`config.mk`:
```
export PLATFORM = ihp-sg13g2
export DESIGN_NAME = uart_receiver_65bit
export DESIGN_NICKNAME = d
export VERILOG_FILES = /design/src/rtl/uart_receiver_65bit_pkg.sv /design/src/rtl/uart_rx_byte.sv /design/src/rtl/uart_receiver_65bit.sv
export SDC_FILE = /design/constraint.sdc
export NUM_CORES = 1
export LEC_CHECK = 0
export BUFFER_PORTS_ARGS = -buffer_cell sg13g2_buf_2
export CAP_MARGIN = 20
export CORE_ASPECT_RATIO = 0.9
export CORE_MARGIN = 17
export CORE_UTILIZATION = 44
export DETAILED_ROUTE_END_ITERATION = 10
export MAX_ROUTING_LAYER = Metal4
export RECOVER_POWER = 100
export SYNTH_ARGS = -nofsm -noshare
export SYNTH_HDL_FRONTEND = slang
export SYNTH_SLANG_ARGS = --single-unit
```
`constraint.sdc`:
```
create_clock -name clk -period 7.2 [get_ports clk]
set_input_delay 2.16 -clock clk [delete_from_list [all_inputs] [get_ports clk]]
set_output_delay 2.16 -clock clk [all_outputs]
set_load 0.005 [all_outputs]
```
`src/rtl/uart_receiver_65bit_pkg.sv`:
```
// Shared constants, state encoding and helpers for the 65-bit UART receiver.
package uart_receiver_65bit_pkg;

  localparam int unsigned FRAME_BITS  = 65;
  localparam int unsigned FRAME_BYTES = 9;
  localparam int unsigned SHADOW_BITS = 64;
  localparam int unsigned CNT_W       = 16;
  localparam int unsigned BIT_IDX_W   = 3;
  localparam int unsigned BYTE_CNT_W  = 4;
  localparam int unsigned TMO_W       = 32;

  typedef enum logic [1:0] {
    ST_IDLE  = 2'd0,
    ST_START = 2'd1,
    ST_DATA  = 2'd2,
    ST_STOP  = 2'd3
  } rx_state_t;

  // The last byte carries only frame bit 64; its upper seven bits must be zero.
  function automatic logic pad_ok(input logic [7:0] b);
    return (b[7:1] == 7'd0);
  endfunction

endpackage

```
`src/rtl/uart_rx_byte.sv`:
```
// 8N1 byte receiver: input synchroniser plus START/DATA/STOP sampling FSM.
module uart_rx_byte
  import uart_receiver_65bit_pkg::*;
#(
  parameter int unsigned BAUD_DIVISOR = 5208
) (
  input  logic       clk,
  input  logic       rst,
  input  logic       i_rx,
  output logic [7:0] o_byte,
  output logic       o_byte_valid,
  output logic       o_byte_ferr,
  output logic       o_active_c
);

  localparam logic [CNT_W-1:0] HALF_M1 = CNT_W'(BAUD_DIVISOR / 2 - 1);
  localparam logic [CNT_W-1:0] FULL_M1 = CNT_W'(BAUD_DIVISOR - 1);

  logic                 r_sync1;
  logic                 r_sync2;
  logic                 r_prev;
  rx_state_t            r_state;
  logic [CNT_W-1:0]     r_cnt;
  logic [BIT_IDX_W-1:0] r_bit_idx;
  logic [7:0]           r_shift;
  logic [7:0]           r_byte;
  logic                 r_byte_valid;
  logic                 r_byte_ferr;

  // Two-flop synchroniser plus one delayed copy for falling-edge detection; idle-high reset.
  always_ff @(posedge clk or posedge rst) begin
    if (rst) begin
      r_sync1 <= 1'b1;
      r_sync2 <= 1'b1;
      r_prev  <= 1'b1;
    end else begin
      r_sync1 <= i_rx;
      r_sync2 <= r_sync1;
      r_prev  <= r_sync2;
    end
  end

  // Byte FSM; the baud counter restarts from zero on every state change.
  always_ff @(posedge clk or posedge rst) begin
    if (rst) begin
      r_state      <= ST_IDLE;
      r_cnt        <= '0;
      r_bit_idx    <= '0;
      r_shift      <= '0;
      r_byte       <= '0;
      r_byte_valid <= 1'b0;
      r_byte_ferr  <= 1'b0;
    end else begin
      r_byte_valid <= 1'b0;
      r_byte_ferr  <= 1'b0;
      case (r_state)
        ST_IDLE: begin
          r_cnt     <= '0;
          r_bit_idx <= '0;
          // Needs a genuine 1->0 edge, so a line stuck low after a bad stop bit stays ignored.
          if (r_prev && !r_sync2) begin
            r_state <= ST_START;
          end
        end
        ST_START: begin
          if (r_cnt == HALF_M1) begin
            r_cnt   <= '0;
            r_state <= r_sync2 ? ST_IDLE : ST_DATA;
          end else begin
            r_cnt <= r_cnt + CNT_W'(1);
          end
        end
        ST_DATA: begin
          if (r_cnt == FULL_M1) begin
            r_cnt              <= '0;
            r_shift[r_bit_idx] <= r_sync2;
            r_bit_idx          <= r_bit_idx + BIT_IDX_W'(1);
            if (r_bit_idx == BIT_IDX_W'(7)) begin
              r_state <= ST_STOP;
            end
          end else begin
            r_cnt <= r_cnt + CNT_W'(1);
          end
        end
        ST_STOP: begin
          if (r_cnt == FULL_M1) begin
            r_cnt   <= '0;
            r_state <= ST_IDLE;
            if (r_sync2) begin
              r_byte       <= r_shift;
              r_byte_valid <= 1'b1;
            end else begin
              r_byte_ferr <= 1'b1;
            end
          end else begin
            r_cnt <= r_cnt + CNT_W'(1);
          end
        end
        default: begin
          r_state <= ST_IDLE;
          r_cnt   <= '0;
        end
      endcase
    end
  end

  assign o_byte       = r_byte;
  assign o_byte_valid = r_byte_valid;
  assign o_byte_ferr  = r_byte_ferr;
  assign o_active_c   = (r_state != ST_IDLE);

endmodule

```
`src/rtl/uart_receiver_65bit.sv`:
```
// 65-bit frame receiver: assembles nine 8N1 bytes into one frame with strobes.
module uart_receiver_65bit
  import uart_receiver_65bit_pkg::*;
#(
  parameter int unsigned CLOCK_FREQ   = 50_000_000,
  parameter int unsigned BAUD_RATE    = 9600,
  parameter int unsigned TIMEOUT_BITS = 20
) (
  input  logic                  clk,
  input  logic                  rst,
  input  logic                  rx_input_uart,
  output logic [FRAME_BITS-1:0] rx_frame_data,
  output logic                  rx_frame_valid,
  output logic                  rx_frame_error,
  output logic                  rx_busy
);

  localparam int unsigned BAUD_DIVISOR = CLOCK_FREQ / BAUD_RATE;
  localparam int unsigned TMO_LIMIT_M1 = TIMEOUT_BITS * BAUD_DIVISOR - 1;

  logic [7:0]             w_byte;
  logic                   w_byte_valid;
  logic                   w_byte_ferr;
  logic                   w_active;

  logic [BYTE_CNT_W-1:0]  r_byte_cnt;
  logic [SHADOW_BITS-1:0] r_shadow;
  logic [TMO_W-1:0]       r_tmo_cnt;
  logic [FRAME_BITS-1:0]  r_frame_data;
  logic                   r_frame_valid;
  logic                   r_frame_error;
  logic                   r_busy;

  uart_rx_byte #(
    .BAUD_DIVISOR (BAUD_DIVISOR)
  ) u_rx_byte (
    .clk          (clk),
    .rst          (rst),
    .i_rx         (rx_input_uart),
    .o_byte       (w_byte),
    .o_byte_valid (w_byte_valid),
    .o_byte_ferr  (w_byte_ferr),
    .o_active_c   (w_active)
  );

  // Frame assembly, pad check, inter-byte timeout and registered outputs.
  always_ff @(posedge clk or posedge rst) begin
    if (rst) begin
      r_byte_cnt    <= '0;
      r_shadow      <= '0;
      r_tmo_cnt     <= '0;
      r_frame_data  <= '0;
      r_frame_valid <= 1'b0;
      r_frame_error <= 1'b0;
      r_busy        <= 1'b0;
    end else begin
      r_frame_valid <= 1'b0;
      r_frame_error <= 1'b0;
      r_busy        <= w_active | (r_byte_cnt != '0);

      // Timeout only runs while idle with a partial frame; a start edge leaves IDLE and clears it.
      if (w_active || (r_byte_cnt == '0)) begin
        r_tmo_cnt <= '0;
      end else if (r_tmo_cnt == TMO_W'(TMO_LIMIT_M1)) begin
        r_tmo_cnt     <= '0;
        r_frame_error <= 1'b1;
        r_byte_cnt    <= '0;
      end else begin
        r_tmo_cnt <= r_tmo_cnt + TMO_W'(1);
      end

      if (w_byte_ferr) begin
        r_frame_error <= 1'b1;
        r_byte_cnt    <= '0;
      end else if (w_byte_valid) begin
        if (r_byte_cnt == BYTE_CNT_W'(FRAME_BYTES - 1)) begin
          r_byte_cnt <= '0;
          if (pad_ok(w_byte)) begin
            r_frame_data  <= {w_byte[0], r_shadow};
            r_frame_valid <= 1'b1;
          end else begin
            r_frame_error <= 1'b1;
          end
        end else begin
          r_shadow[{r_byte_cnt[2:0], 3'b000} +: 8] <= w_byte;
          r_byte_cnt <= r_byte_cnt + BYTE_CNT_W'(1);
        end
      end
    end
  end

  assign rx_frame_data  = r_frame_data;
  assign rx_frame_valid = r_frame_valid;
  assign rx_frame_error = r_frame_error;
  assign rx_busy        = r_busy;

endmodule

```
==> reports/qor.csv, run 1 <==
metric,value,unit
status,"complete, no violations",
worst r2r src,u_rx_byte.o_byte[5],
grt ovf,0,
worst hold endpoint,u_rx_byte.r_sync2,
"Hold Violations, Final",0,
WL Metal3,11980,um
Yosys reg bits,210,
die height,217.7,um
RSZ-0062 raised after global routing,false,
Die Wd,238.1,um
"Slew Viols, Final",0,
Root Buffer,buf_8,
cell area after synthesis,16490,um2
post-synth top area share,62.38,%
hold-fix buffers at CTS,0,
static leakage,1287,nW
most frequent cells in the layout,"dfrbpq_1 (210), mux2_1 (147), buf_1 (131)",
post-synthesis cell count,715,
CP Launch Type,input port,
CTS max path bufs,3,
Worst-Skew Late Latency,300,ps
Post-CTS Setup Bufs,0,
Post-Syn Nets,718,
1st-iter DRT viols,226,
Syn Area/Cell,23.06,um2
data arrival time of the critical path,3760,ps
Ports,71,
Clock transition at path regs,30,ps
max cap viols,0,
Final min period,3657,ps
first-pass GRT wire length,40440,um
tap cell count,0,
CP Max Fanout,8,
critical path endpoint category,asynchronous set/reset pin,
die area,51820,um2
Placer Congestion,0.6234,
Core Area,36930,um2
Max transition margin,68.55,%
final wirelength,24990,um
setup_tns,0,ps
synth top area cells,"dfrbpq_1 (62%), mux2_1 (16%), nor2_1 (2.6%)",
H-tree Lvls,2,
pins over their fanout limit,0,
Worst-Margin Slew,788.6,ps
"Distinct cells, synth",34,
share of the clock period used by the worst path,50.79,%
Initial Util,44.66,%
Hold Crit Class,reg -> reg,
Final HPWL DP,18810,um
via count,5424,
DR pass1 iterations,4,
Remaining DRCs,0,
GRT Util Overall,8.927,%
vias in the first global route,5965,
Resized cells post-CTS,0,
hold path cells,0,
antenna-violating nets left,0,
P&R area growth vs syn,10.84,%
Setup CP Type,in -> async,
Metal4 WL,207,um
initial antenna violation count,0,
Nets,828,
R2R Path End,rx_frame_data[47],
n_diodes,0,
largest net degree at the start of global routing,9,
post-synth top area cell,dfrbpq_1,
clk_skew,9.806,ps
Buffers on Ports,70,
Cell Rows,48,
CTS Sinks,210,
layout cell share with drive strength beyond 1,4.727,%
final setup fails,0,
routed length on Metal2,12790,um
fmax,0.2734,GHz
hold path start,u_rx_byte.r_sync1,
"most common cell after layout, fill and taps aside",dfrbpq_1,
post-DR wirelength/cell,30.28,um
VDD IR-drop max,1.259,mV
P per Cell Area,142.8,nW/um2
flop-to-flop setup slack,4910,ps
CTS Buf Count,32,
"Req. time, crit path",7310,ps
reg2reg path depth,7,
Via density,6.575,
Ys Warns,1,
total power,2.611,mW
TritonCTS clock tree,built,
sequential share of the synthesized area,62.38,%
[how the worst max path moves through the flow]
stage               startpoint             to  slack (ps)  cells after the start
floorplan                  rst  r_byte_cnt[0]        1270                      1
global placement           rst   r_shadow[39]        3280                      8
detailed placement         rst   r_shadow[29]        3200                      8
CTS                        rst   r_shadow[31]        3500                      8
global route               rst   r_shadow[48]        3370                      8
finish                     rst   r_shadow[32]        3540                      8
[cells in the mapped netlist]
master and n:
dfrbpq_1 210, mux2_1 147, nor2_1 58, buf_1 33, nand2_1 32, nand4_1 22
xor2_1 22, nand3_1 21, a21oi_1 17, inv_1 15, xnor2_1 15, buf_2 13
nor3_1 12, nand2b_1 11, nor2b_1 11, nor4_1 11, and4_1 8, o21ai_1 8
and2_1 7, buf_8 7, a21o_1 4, and3_1 4, buf_4 4, or2_1 4
or3_1 4, or4_1 3, and4_2 2, nand3b_1 2, nor3_2 2, nor4_2 2
a221oi_1 1, a22oi_1 1, nor2b_2 1, or3_2 1
[logic make-up (layout without fill, tap and decap cells)]
family | Yosys count | count (layout) | share of synthesized area, %
AOI/OAI and AO/OA | 31 | 31 | 1.837
xor gates and xnor gates | 37 | 37 | 3.257
buffers and inverters | 72 | 182 | 4.016
and+or+nand+nor | 218 | 218 | 12.33
DFF | 210 | 210 | 62.38
muxes | 147 | 147 | 16.17
[critical path: stages]
cell,delay [ps]
buf_2,60
inv_1,130
buf_1,230
buf_1,230
buf_1,220
buf_1,240
buf_1,240
buf_1,250
[layout make-up]
type / count / area (um2)
clock buffers: 34 / 1433
fillers: 1953 / 18650
inverters: 15 / 81.65
multi-input cells: 433 / 5507
flip-flops and latches: 210 / 10290
repair buffers: 133 / 968.9
[through the flow]
step / std cells / utilization [%] / setup WS, ps / cell area (um2) / hold WS, ps
2_1_floorplan: 715 / - / 1275 / 16490 / 183.6
6_report: 825 / 49.50 / 3543 / 18280 / 192.7
5_1_grt: 825 / 49.50 / 3374 / 18280 / 203.1
4_1_cts: 825 / 49.93 / 3504 / 18440 / 194.2
3_5_place_dp: 791 / 46.04 / 3196 / 17000 / 186.1
3_3_place_gp: 791 / 46.04 / 3279 / 17000 / 184.2
[sequential cells by signal (all words and copies together) (netlist names)]
name / cells
u_rx_byte.o_byte: 8
rx_busy: 1
u_rx_byte.r_shift: 8
rx_frame_error: 1
u_rx_byte.r_prev: 1
u_rx_byte.o_byte_valid: 1
u_rx_byte.o_byte_ferr: 1
rx_frame_data: 65
u_rx_byte.r_sync1: 1
r_tmo_cnt: 32
u_rx_byte.r_bit_idx: 3
r_byte_cnt: 4
u_rx_byte.r_sync2: 1
u_rx_byte.r_state: 2
rx_frame_valid: 1
u_rx_byte.r_cnt: 16
r_shadow: 64
[per-layer routing]
metal / share of wire [%] / track usage (%)
Metal2: 51 / 15.14
Metal3: 48 / 11.02
Metal4: 0.83 / 0
Metal5: 0 / -
[report_power, final]
group	internal, mW	switching, mW	total (mW)
logic	0.0145	0.0292	0.0438
clock network	0.632	0.327	0.961
registers	1.60	0.0107	1.61
(Power assumes the default switching activity.)
==> run 2: changes to the inputs <==
--- a/config.mk
+++ b/config.mk
@@ -12,6 +12,7 @@
 export CORE_UTILIZATION = 44
 export DETAILED_ROUTE_END_ITERATION = 10
 export MAX_ROUTING_LAYER = Metal4
+export PLACE_DENSITY = 0.66
 export RECOVER_POWER = 100
 export SYNTH_ARGS = -nofsm -noshare
 export SYNTH_HDL_FRONTEND = slang
==> constraint.sdc (replaced) <==
create_clock -name clk -period 3.1 [get_ports clk]
set_input_delay 0.93 -clock clk [delete_from_list [all_inputs] [get_ports clk]]
set_output_delay 0.93 -clock clk [all_outputs]
set_load 0.005 [all_outputs]
==> run 2 against run 1 <==
  * Combinational power grew 140%
  * Final cell count grew 0.73%
  * Count of clock-buffer cells in the layout is the same
  * Total power grew 130%
  * Non-clock buffer count grew 6
  * Sequential cell count is the same
  * Clock power grew 130%
  * Wire length grew 0.57%
  * Critical path type is now reg -> reg
==> reports/qor.csv, run 2 (synthesized netlist as in run 1, its figures left out) <==
metric,value,unit,change
status,"complete, no violations",,
Worst-Skew Late Latency,300,ps,about the same
Via density,6.554,,-0.32%
CP Max Fanout,8,,unchanged
most frequent cells in the layout,"dfrbpq_1 (210), mux2_1 (147), buf_1 (137)",,
CTS max path bufs,3,,unchanged
CP peak stage delay,710,ps,+460 ps
sw frac,13.94,%,-0.12 points
die height,217.7,um,unchanged
Sequential Power Share,61.6,%,about the same
"Req. time, crit path",3280,ps,-4030 ps
Crit path max-delay family,simple AND/OR/NAND/NOR gates,,
static leakage,1282,nW,-0.34%
max cap viols,0,,unchanged
CTS Buf Count,32,,unchanged
Setup CP Type,reg -> reg,,
Post-CTS Setup Bufs,0,,unchanged
"Slew Viols, Final",0,,unchanged
Buffers on Ports,70,,unchanged
P&R area growth vs syn,11.11,%,
Hold Crit Class,reg -> reg,,
Clock transition at path regs,30,ps,about the same
first-pass GRT wire length,40690,um,+0.61%
Final HPWL DP,19120,um,+1.7%
area of placed instances,17050,um2,+0.27%
Initial Util,44.66,%,unchanged
clk_skew,10.39,ps,+0.5857 ps
Root Buffer,buf_8,,
CTS Sinks,210,,unchanged
Fillers,1962,,+0.46%
combinational power share,1.7,%,about the same
vias in the first global route,6029,,+1.1%
tap cell count,0,,unchanged
P per Cell Area,330.4,nW/um2,+130%
1st-iter DRT viols,293,,+30%
global routing usage on Metal3,10.81,%,-0.21 points
via count,5446,,+0.41%
"Hold Violations, Final",0,,unchanged
Max transition margin,65.92,%,-2.6 points
critical path endpoint category,register,,
share of the clock period used by the worst path,68.80,%,
TritonCTS clock tree,built,,
setup_tns,0,ps,unchanged
Core Area,36930,um2,unchanged
largest net degree at the start of global routing,9,,unchanged
P_int,5.209,mW,+130%
sw power,0.8439,mW,+130%
RSZ-0062 raised after global routing,false,,
Crit path buffers/inverters,2,,-6
Cell Rows,48,,unchanged
final wirelength,25130,um,+0.57%
Remaining DRCs,0,,unchanged
Resized cells post-CTS,0,,unchanged
Metal2 GRT Util,15.47,%,+0.33 points
Metal4 Usage GRT,0,%,unchanged
layout cell share with drive strength beyond 1,4.813,%,+0.086 points
pins over their fanout limit,0,,unchanged
post-DR wirelength/cell,30.24,um,-0.16%
clock share of power,36.7,%,about the same
Ports,71,,unchanged
final setup fails,0,,unchanged
VDD IR-drop max,2.431,mV,+93%
initial antenna violation count,0,,unchanged
final worst slack,967.3,ps,-2575 ps
n_diodes,0,,unchanged
"worst slack, placed",1101,ps,-2095 ps
Placer Congestion,0.6128,,-1.7%
hold-fix buffers at CTS,0,,unchanged
post-route cell area,18320,um2,+0.25%
global route hottest layer,Metal2,,
fmax,0.4689,GHz,
utilization after layout,49.62,%,+0.12 points
grt ovf,0,,unchanged
die area,51820,um2,unchanged
antenna-violating nets left,0,,unchanged
data arrival time of the critical path,2310,ps,-1450 ps
max FFs per register,65,,unchanged
"most common cell after layout, fill and taps aside",dfrbpq_1,,
Final min period,2133,ps,
Nets,834,,+0.72%
CP Launch Type,register,,
total power,6.054,mW,+130%
H-tree Lvls,2,,unchanged
GRT Util Overall,8.945,%,+0.018 points
Worst-Margin Slew,854.5,ps,+65.95 ps
"slowest stage cell, crit path",nor4_1,,
DR pass1 iterations,4,,unchanged
Die Wd,238.1,um,unchanged
CP Cell Sequence,"nor4_1, nand2_1, nor4_1, buf_1, buf_1, mux2_1",,
## run 2: final timing paths
check	from	to	slack, ps	cells past startpoint
min reg2reg	u_rx_byte.r_sync1	u_rx_byte.r_sync2	210	0
max reg2reg	u_rx_byte.o_byte[5]	rx_frame_data[53]	970	6
min	u_rx_byte.r_sync1	u_rx_byte.r_sync2	210	0
max in group asynchronous	rst	rx_frame_data[5]	1350	6
min in group asynchronous	rst	r_shadow[17]	1120	3
max	u_rx_byte.o_byte[5]	rx_frame_data[53]	970	6
## run 2: power groups by stage
stage | sequential (mW) | combinational (mW) | clock, mW
global placement | 3.76 | 0.100 | 0
finish | 3.73 | 0.103 | 2.22
detailed placement | 3.76 | 0.104 | 0
global route | 3.73 | 0.116 | 2.33
CTS | 3.73 | 0.105 | 2.24
floorplan | 3.76 | 0.0806 | 0
## run 2: area by class of cell
class | instances | area, um2 | area share [%]
clock buffer | 34 | 1433 | 7.823
inverter | 15 | 81.65 | 0.4456
multi-input combinational | 433 | 5509 | 30.06
sequential | 210 | 10290 | 56.14
timing repair buffer | 139 | 1012 | 5.525
## run 2: metrics by stage
stage / hold WS, ps / cells
floorplan: 183.6 / 715
global placement: 187.2 / 797
detailed placement: 207.5 / 797
CTS: 207.6 / 831
global route: 218.1 / 831
finish: 205.8 / 831
## run 2: layer usage
layer / vias up / part of all wire [%] / routed length, um
Metal4: 0 / 1.0 / 257
Metal2: 2536 / 52 / 13120
Metal5: - / 0 / 0
Metal1: 2857 / - / -
Metal3: 53 / 47 / 11750
==> run 3: changes to the inputs <==
--- a/config.mk
+++ b/config.mk
@@ -5,6 +5,7 @@
 export SDC_FILE = /design/constraint.sdc
 export NUM_CORES = 1
 export LEC_CHECK = 0
+export ABC_AREA = 1
 export BUFFER_PORTS_ARGS = -buffer_cell sg13g2_buf_2
 export CAP_MARGIN = 20
 export CORE_ASPECT_RATIO = 0.9
@@ -12,7 +13,7 @@
 export CORE_UTILIZATION = 44
 export DETAILED_ROUTE_END_ITERATION = 10
 export MAX_ROUTING_LAYER = Metal4
-export PLACE_DENSITY = 0.66
+export PLACE_DENSITY = 0.67
 export RECOVER_POWER = 100
 export SYNTH_ARGS = -nofsm -noshare
 export SYNTH_HDL_FRONTEND = slang
==> constraint.sdc (replaced) <==
create_clock -name clk -period 1.9 [get_ports clk]
set_input_delay 0.57 -clock clk [delete_from_list [all_inputs] [get_ports clk]]
set_output_delay 0.57 -clock clk [all_outputs]
set_load 0.005 [all_outputs]
==> run 3 against run 2 <==
  * Synthesized cell count grew 20%
  * Critical path depth grew 7
  * Critical path type unchanged
  * Sequential power grew 65%
  * Sequential share of layout area grew 0.26 points
  * Via count grew 9.9%
  * Fmax grew 21%
  * Non-clock buffer count grew 27
  * Critical endpoint is now r_tmo_cnt[31]
  * Global-route usage shrank 0.071 points
  * Die area shrank 3.9%
  * Wire length shrank 5.0%
  * Cell area shrank 0.43%
==> reports/qor.csv, run 3 <==
metric,value,unit,change
status,"complete, no violations",,
top_reg_cell synth,dfrbpq_1,,
Post-synth top cells,"dfrbpq_1 (210), nand2_1 (141), o21ai_1 (110), inv_1 (108), nor2_1 (93)",,
cell area after synthesis,15740,um2,-4.5%
Worst-Skew Late Latency,300,ps,about the same
Max transition margin,87.81,%,+22 points
CTS Buf Count,32,,unchanged
Post-Syn Nets,861,,+20%
Final HPWL DP,18040,um,-5.6%
"Distinct cells, synth",25,,-26%
Remaining DRCs,0,,unchanged
post-synthesis cell count,858,,+20%
most frequent cells in the layout,"dfrbpq_1 (208), buf_1 (160), nand2_1 (138)",,
share of the clock period used by the worst path,93.02,%,+24 points
fmax,0.5658,GHz,+21%
"Req. time, crit path",2080,ps,-1200 ps
VDD IR-drop max,6.763,mV,+180%
Core Area,34550,um2,-6.4%
P per Cell Area,551.2,nW/um2,+67%
DR pass1 iterations,4,,unchanged
Nets,1035,,+24%
Ports,71,,unchanged
final worst slack,132.6,ps,-834.7 ps
post-route cell area,18250,um2,-0.43%
CP Max Fanout,4,,-4
Initial Util,45.56,%,+0.90 points
TritonCTS clock tree,built,,
Setup CP Type,reg -> reg,,
post-synth top area share,65.35,%,+3.0 points
clk_skew,8.838,ps,-1.554 ps
final wirelength,23870,um,-5.0%
Cell Rows,46,,-4.2%
final setup fails,0,,unchanged
layout cell share with drive strength beyond 1,6.202,%,+1.4 points
Syn Area/Cell,18.35,um2,-20%
post-synth top area cell,dfrbpq_1,,
Clock transition at path regs,30,ps,about the same
post-DR wirelength/cell,23.13,um,-23%
initial antenna violation count,0,,unchanged
n_diodes,0,,unchanged
"most common cell after layout, fill and taps aside",dfrbpq_1,,
setup_tns,0,ps,unchanged
Root Buffer,buf_8,,
max cap viols,0,,unchanged
Hold Crit Class,reg -> reg,,
CTS max path bufs,3,,unchanged
Metal4 WL,92,um,-64%
P&R area growth vs syn,15.89,%,
die height,213.5,um,-1.9%
GRT Util Overall,8.874,%,-0.071 points
hold-fix buffers at CTS,0,,unchanged
grt ovf,0,,unchanged
routed length on Metal2,12640,um,-3.6%
"count leader, synth",dfrbpq_1,,
"worst slack, placed",40.75,ps,-1061 ps
"Slew Viols, Final",0,,unchanged
Yosys reg bits,210,,unchanged
via count,5984,,+9.9%
tap cell count,0,,unchanged
"Hold Violations, Final",0,,unchanged
total power,10.06,mW,+66%
vias in the first global route,6318,,+4.8%
Non-Filler Instances,1032,,+24%
sequential share of the synthesized area,65.35,%,+3.0 points
data arrival time of the critical path,1950,ps,-360 ps
DP Cell Count,993,,+25%
H-tree Lvls,2,,unchanged
Die Wd,233.4,um,-2.0%
Ys Warns,1,,unchanged
static leakage,1120,nW,-13%
synth top area cells,"dfrbpq_1 (65%), nand2_1 (6.5%), o21ai_1 (6.3%)",,
critical path endpoint category,register,,
antenna-violating nets left,0,,unchanged
max FFs per register,65,,unchanged
die area,49820,um2,-3.9%
area of placed instances,16920,um2,-0.76%
Buffers on Ports,70,,unchanged
pins over their fanout limit,0,,unchanged
1st-iter DRT viols,231,,-21%
WL Metal3,11140,um,-5.2%
Via density,5.798,,-12%
first-pass GRT wire length,38970,um,-4.2%
largest net degree at the start of global routing,9,,unchanged
CP Launch Type,register,,
Placer Congestion,0.5358,,-13%
Final min period,1767,ps,-365.3 ps
CTS Sinks,210,,unchanged
Worst-Margin Slew,305.7,ps,-548.8 ps
==> run 3: cell types whose count changed after synthesis, moves of 35 or more <==
cell     before  now
o21ai_1       8  110
mux2_1      147   35
nor3_1       12   51
inv_1        15  108
nor2_1       58   93
nand2_1      32  141
==> run 3: routing by layer <==
metal   vias up  global-route usage (%)  share of wire (%)
Metal1     3318                       -                  -
Metal2     2637                   15.05                 53
Metal3       29                   10.97                 47
Metal4        0                       0               0.39
Metal5        -                       -                  0
==> run 3: cell type report <==
class / instances / area [um2]
fill: 1889 / 16310
sequential: 210 / 10290
multi-input combinational: 513 / 4694
clock buffer: 34 / 1433
timing repair buffer: 166 / 1230
inverter: 109 / 596.9
==> run 3: where the power goes <==
group	total, mW	internal (mW)	switching, mW
logic	0.295	0.0833	0.212
registers	6.14	6.10	0.0442
clock network	3.62	2.40	1.22
total	10.1	8.58	1.48
==> run 3: final timing paths <==
path,from,end,slack [ps],depth (start not counted)
max,r_tmo_cnt[0],r_tmo_cnt[31],130,13
min,u_rx_byte.r_sync1,u_rx_byte.r_sync2,190,0
max reg2reg,r_tmo_cnt[0],r_tmo_cnt[31],130,13
min reg2reg,u_rx_byte.r_sync1,u_rx_byte.r_sync2,190,0
max in group asynchronous,rst,r_shadow[38],510,5
min in group asynchronous,rst,rx_busy,730,3
==> run 3: kinds of logic (layout without fill, tap and decap cells) <==
group,Yosys count,after routing,synth area share (%)
AOI/OAI and AO/OA,129,129,7.445
xor gates and xnor gates,2,2,0.1844
buffers and inverters,135,309,4.979
DFF,210,210,65.35
muxes,35,35,4.034
and+or+nand+nor,347,347,18.01
==> run 3: stage by stage <==
step	hold slack, ps	utilization, %
3_3_place_gp	184.7	48.97
6_report	191.3	52.80
5_1_grt	199.2	52.80
4_1_cts	191.4	53.11
3_5_place_dp	184.2	48.97
2_1_floorplan	183.6	-
==> run 3: worst max-delay path, cell delays in order, from the launching register on <==
cell	delay, ps
dfrbpq_2	190
nand2_2	70
nor3_2	90
nand4_1	130
buf_2	110
nor3_2	80
nand4_1	170
nor3_2	150
nand4_1	190
buf_1	110
nor3_2	130
nand2_2	80
nand2b_2	30
nor2b_2	80
==> run 3: repair_timing <==
| action | in CTS | in global routing |
|---|---|---|
| endpoints found under the setup margin | 0 | 10 |
| resized for setup | 0 | 10 |
| setup buffers | 0 | 5 |
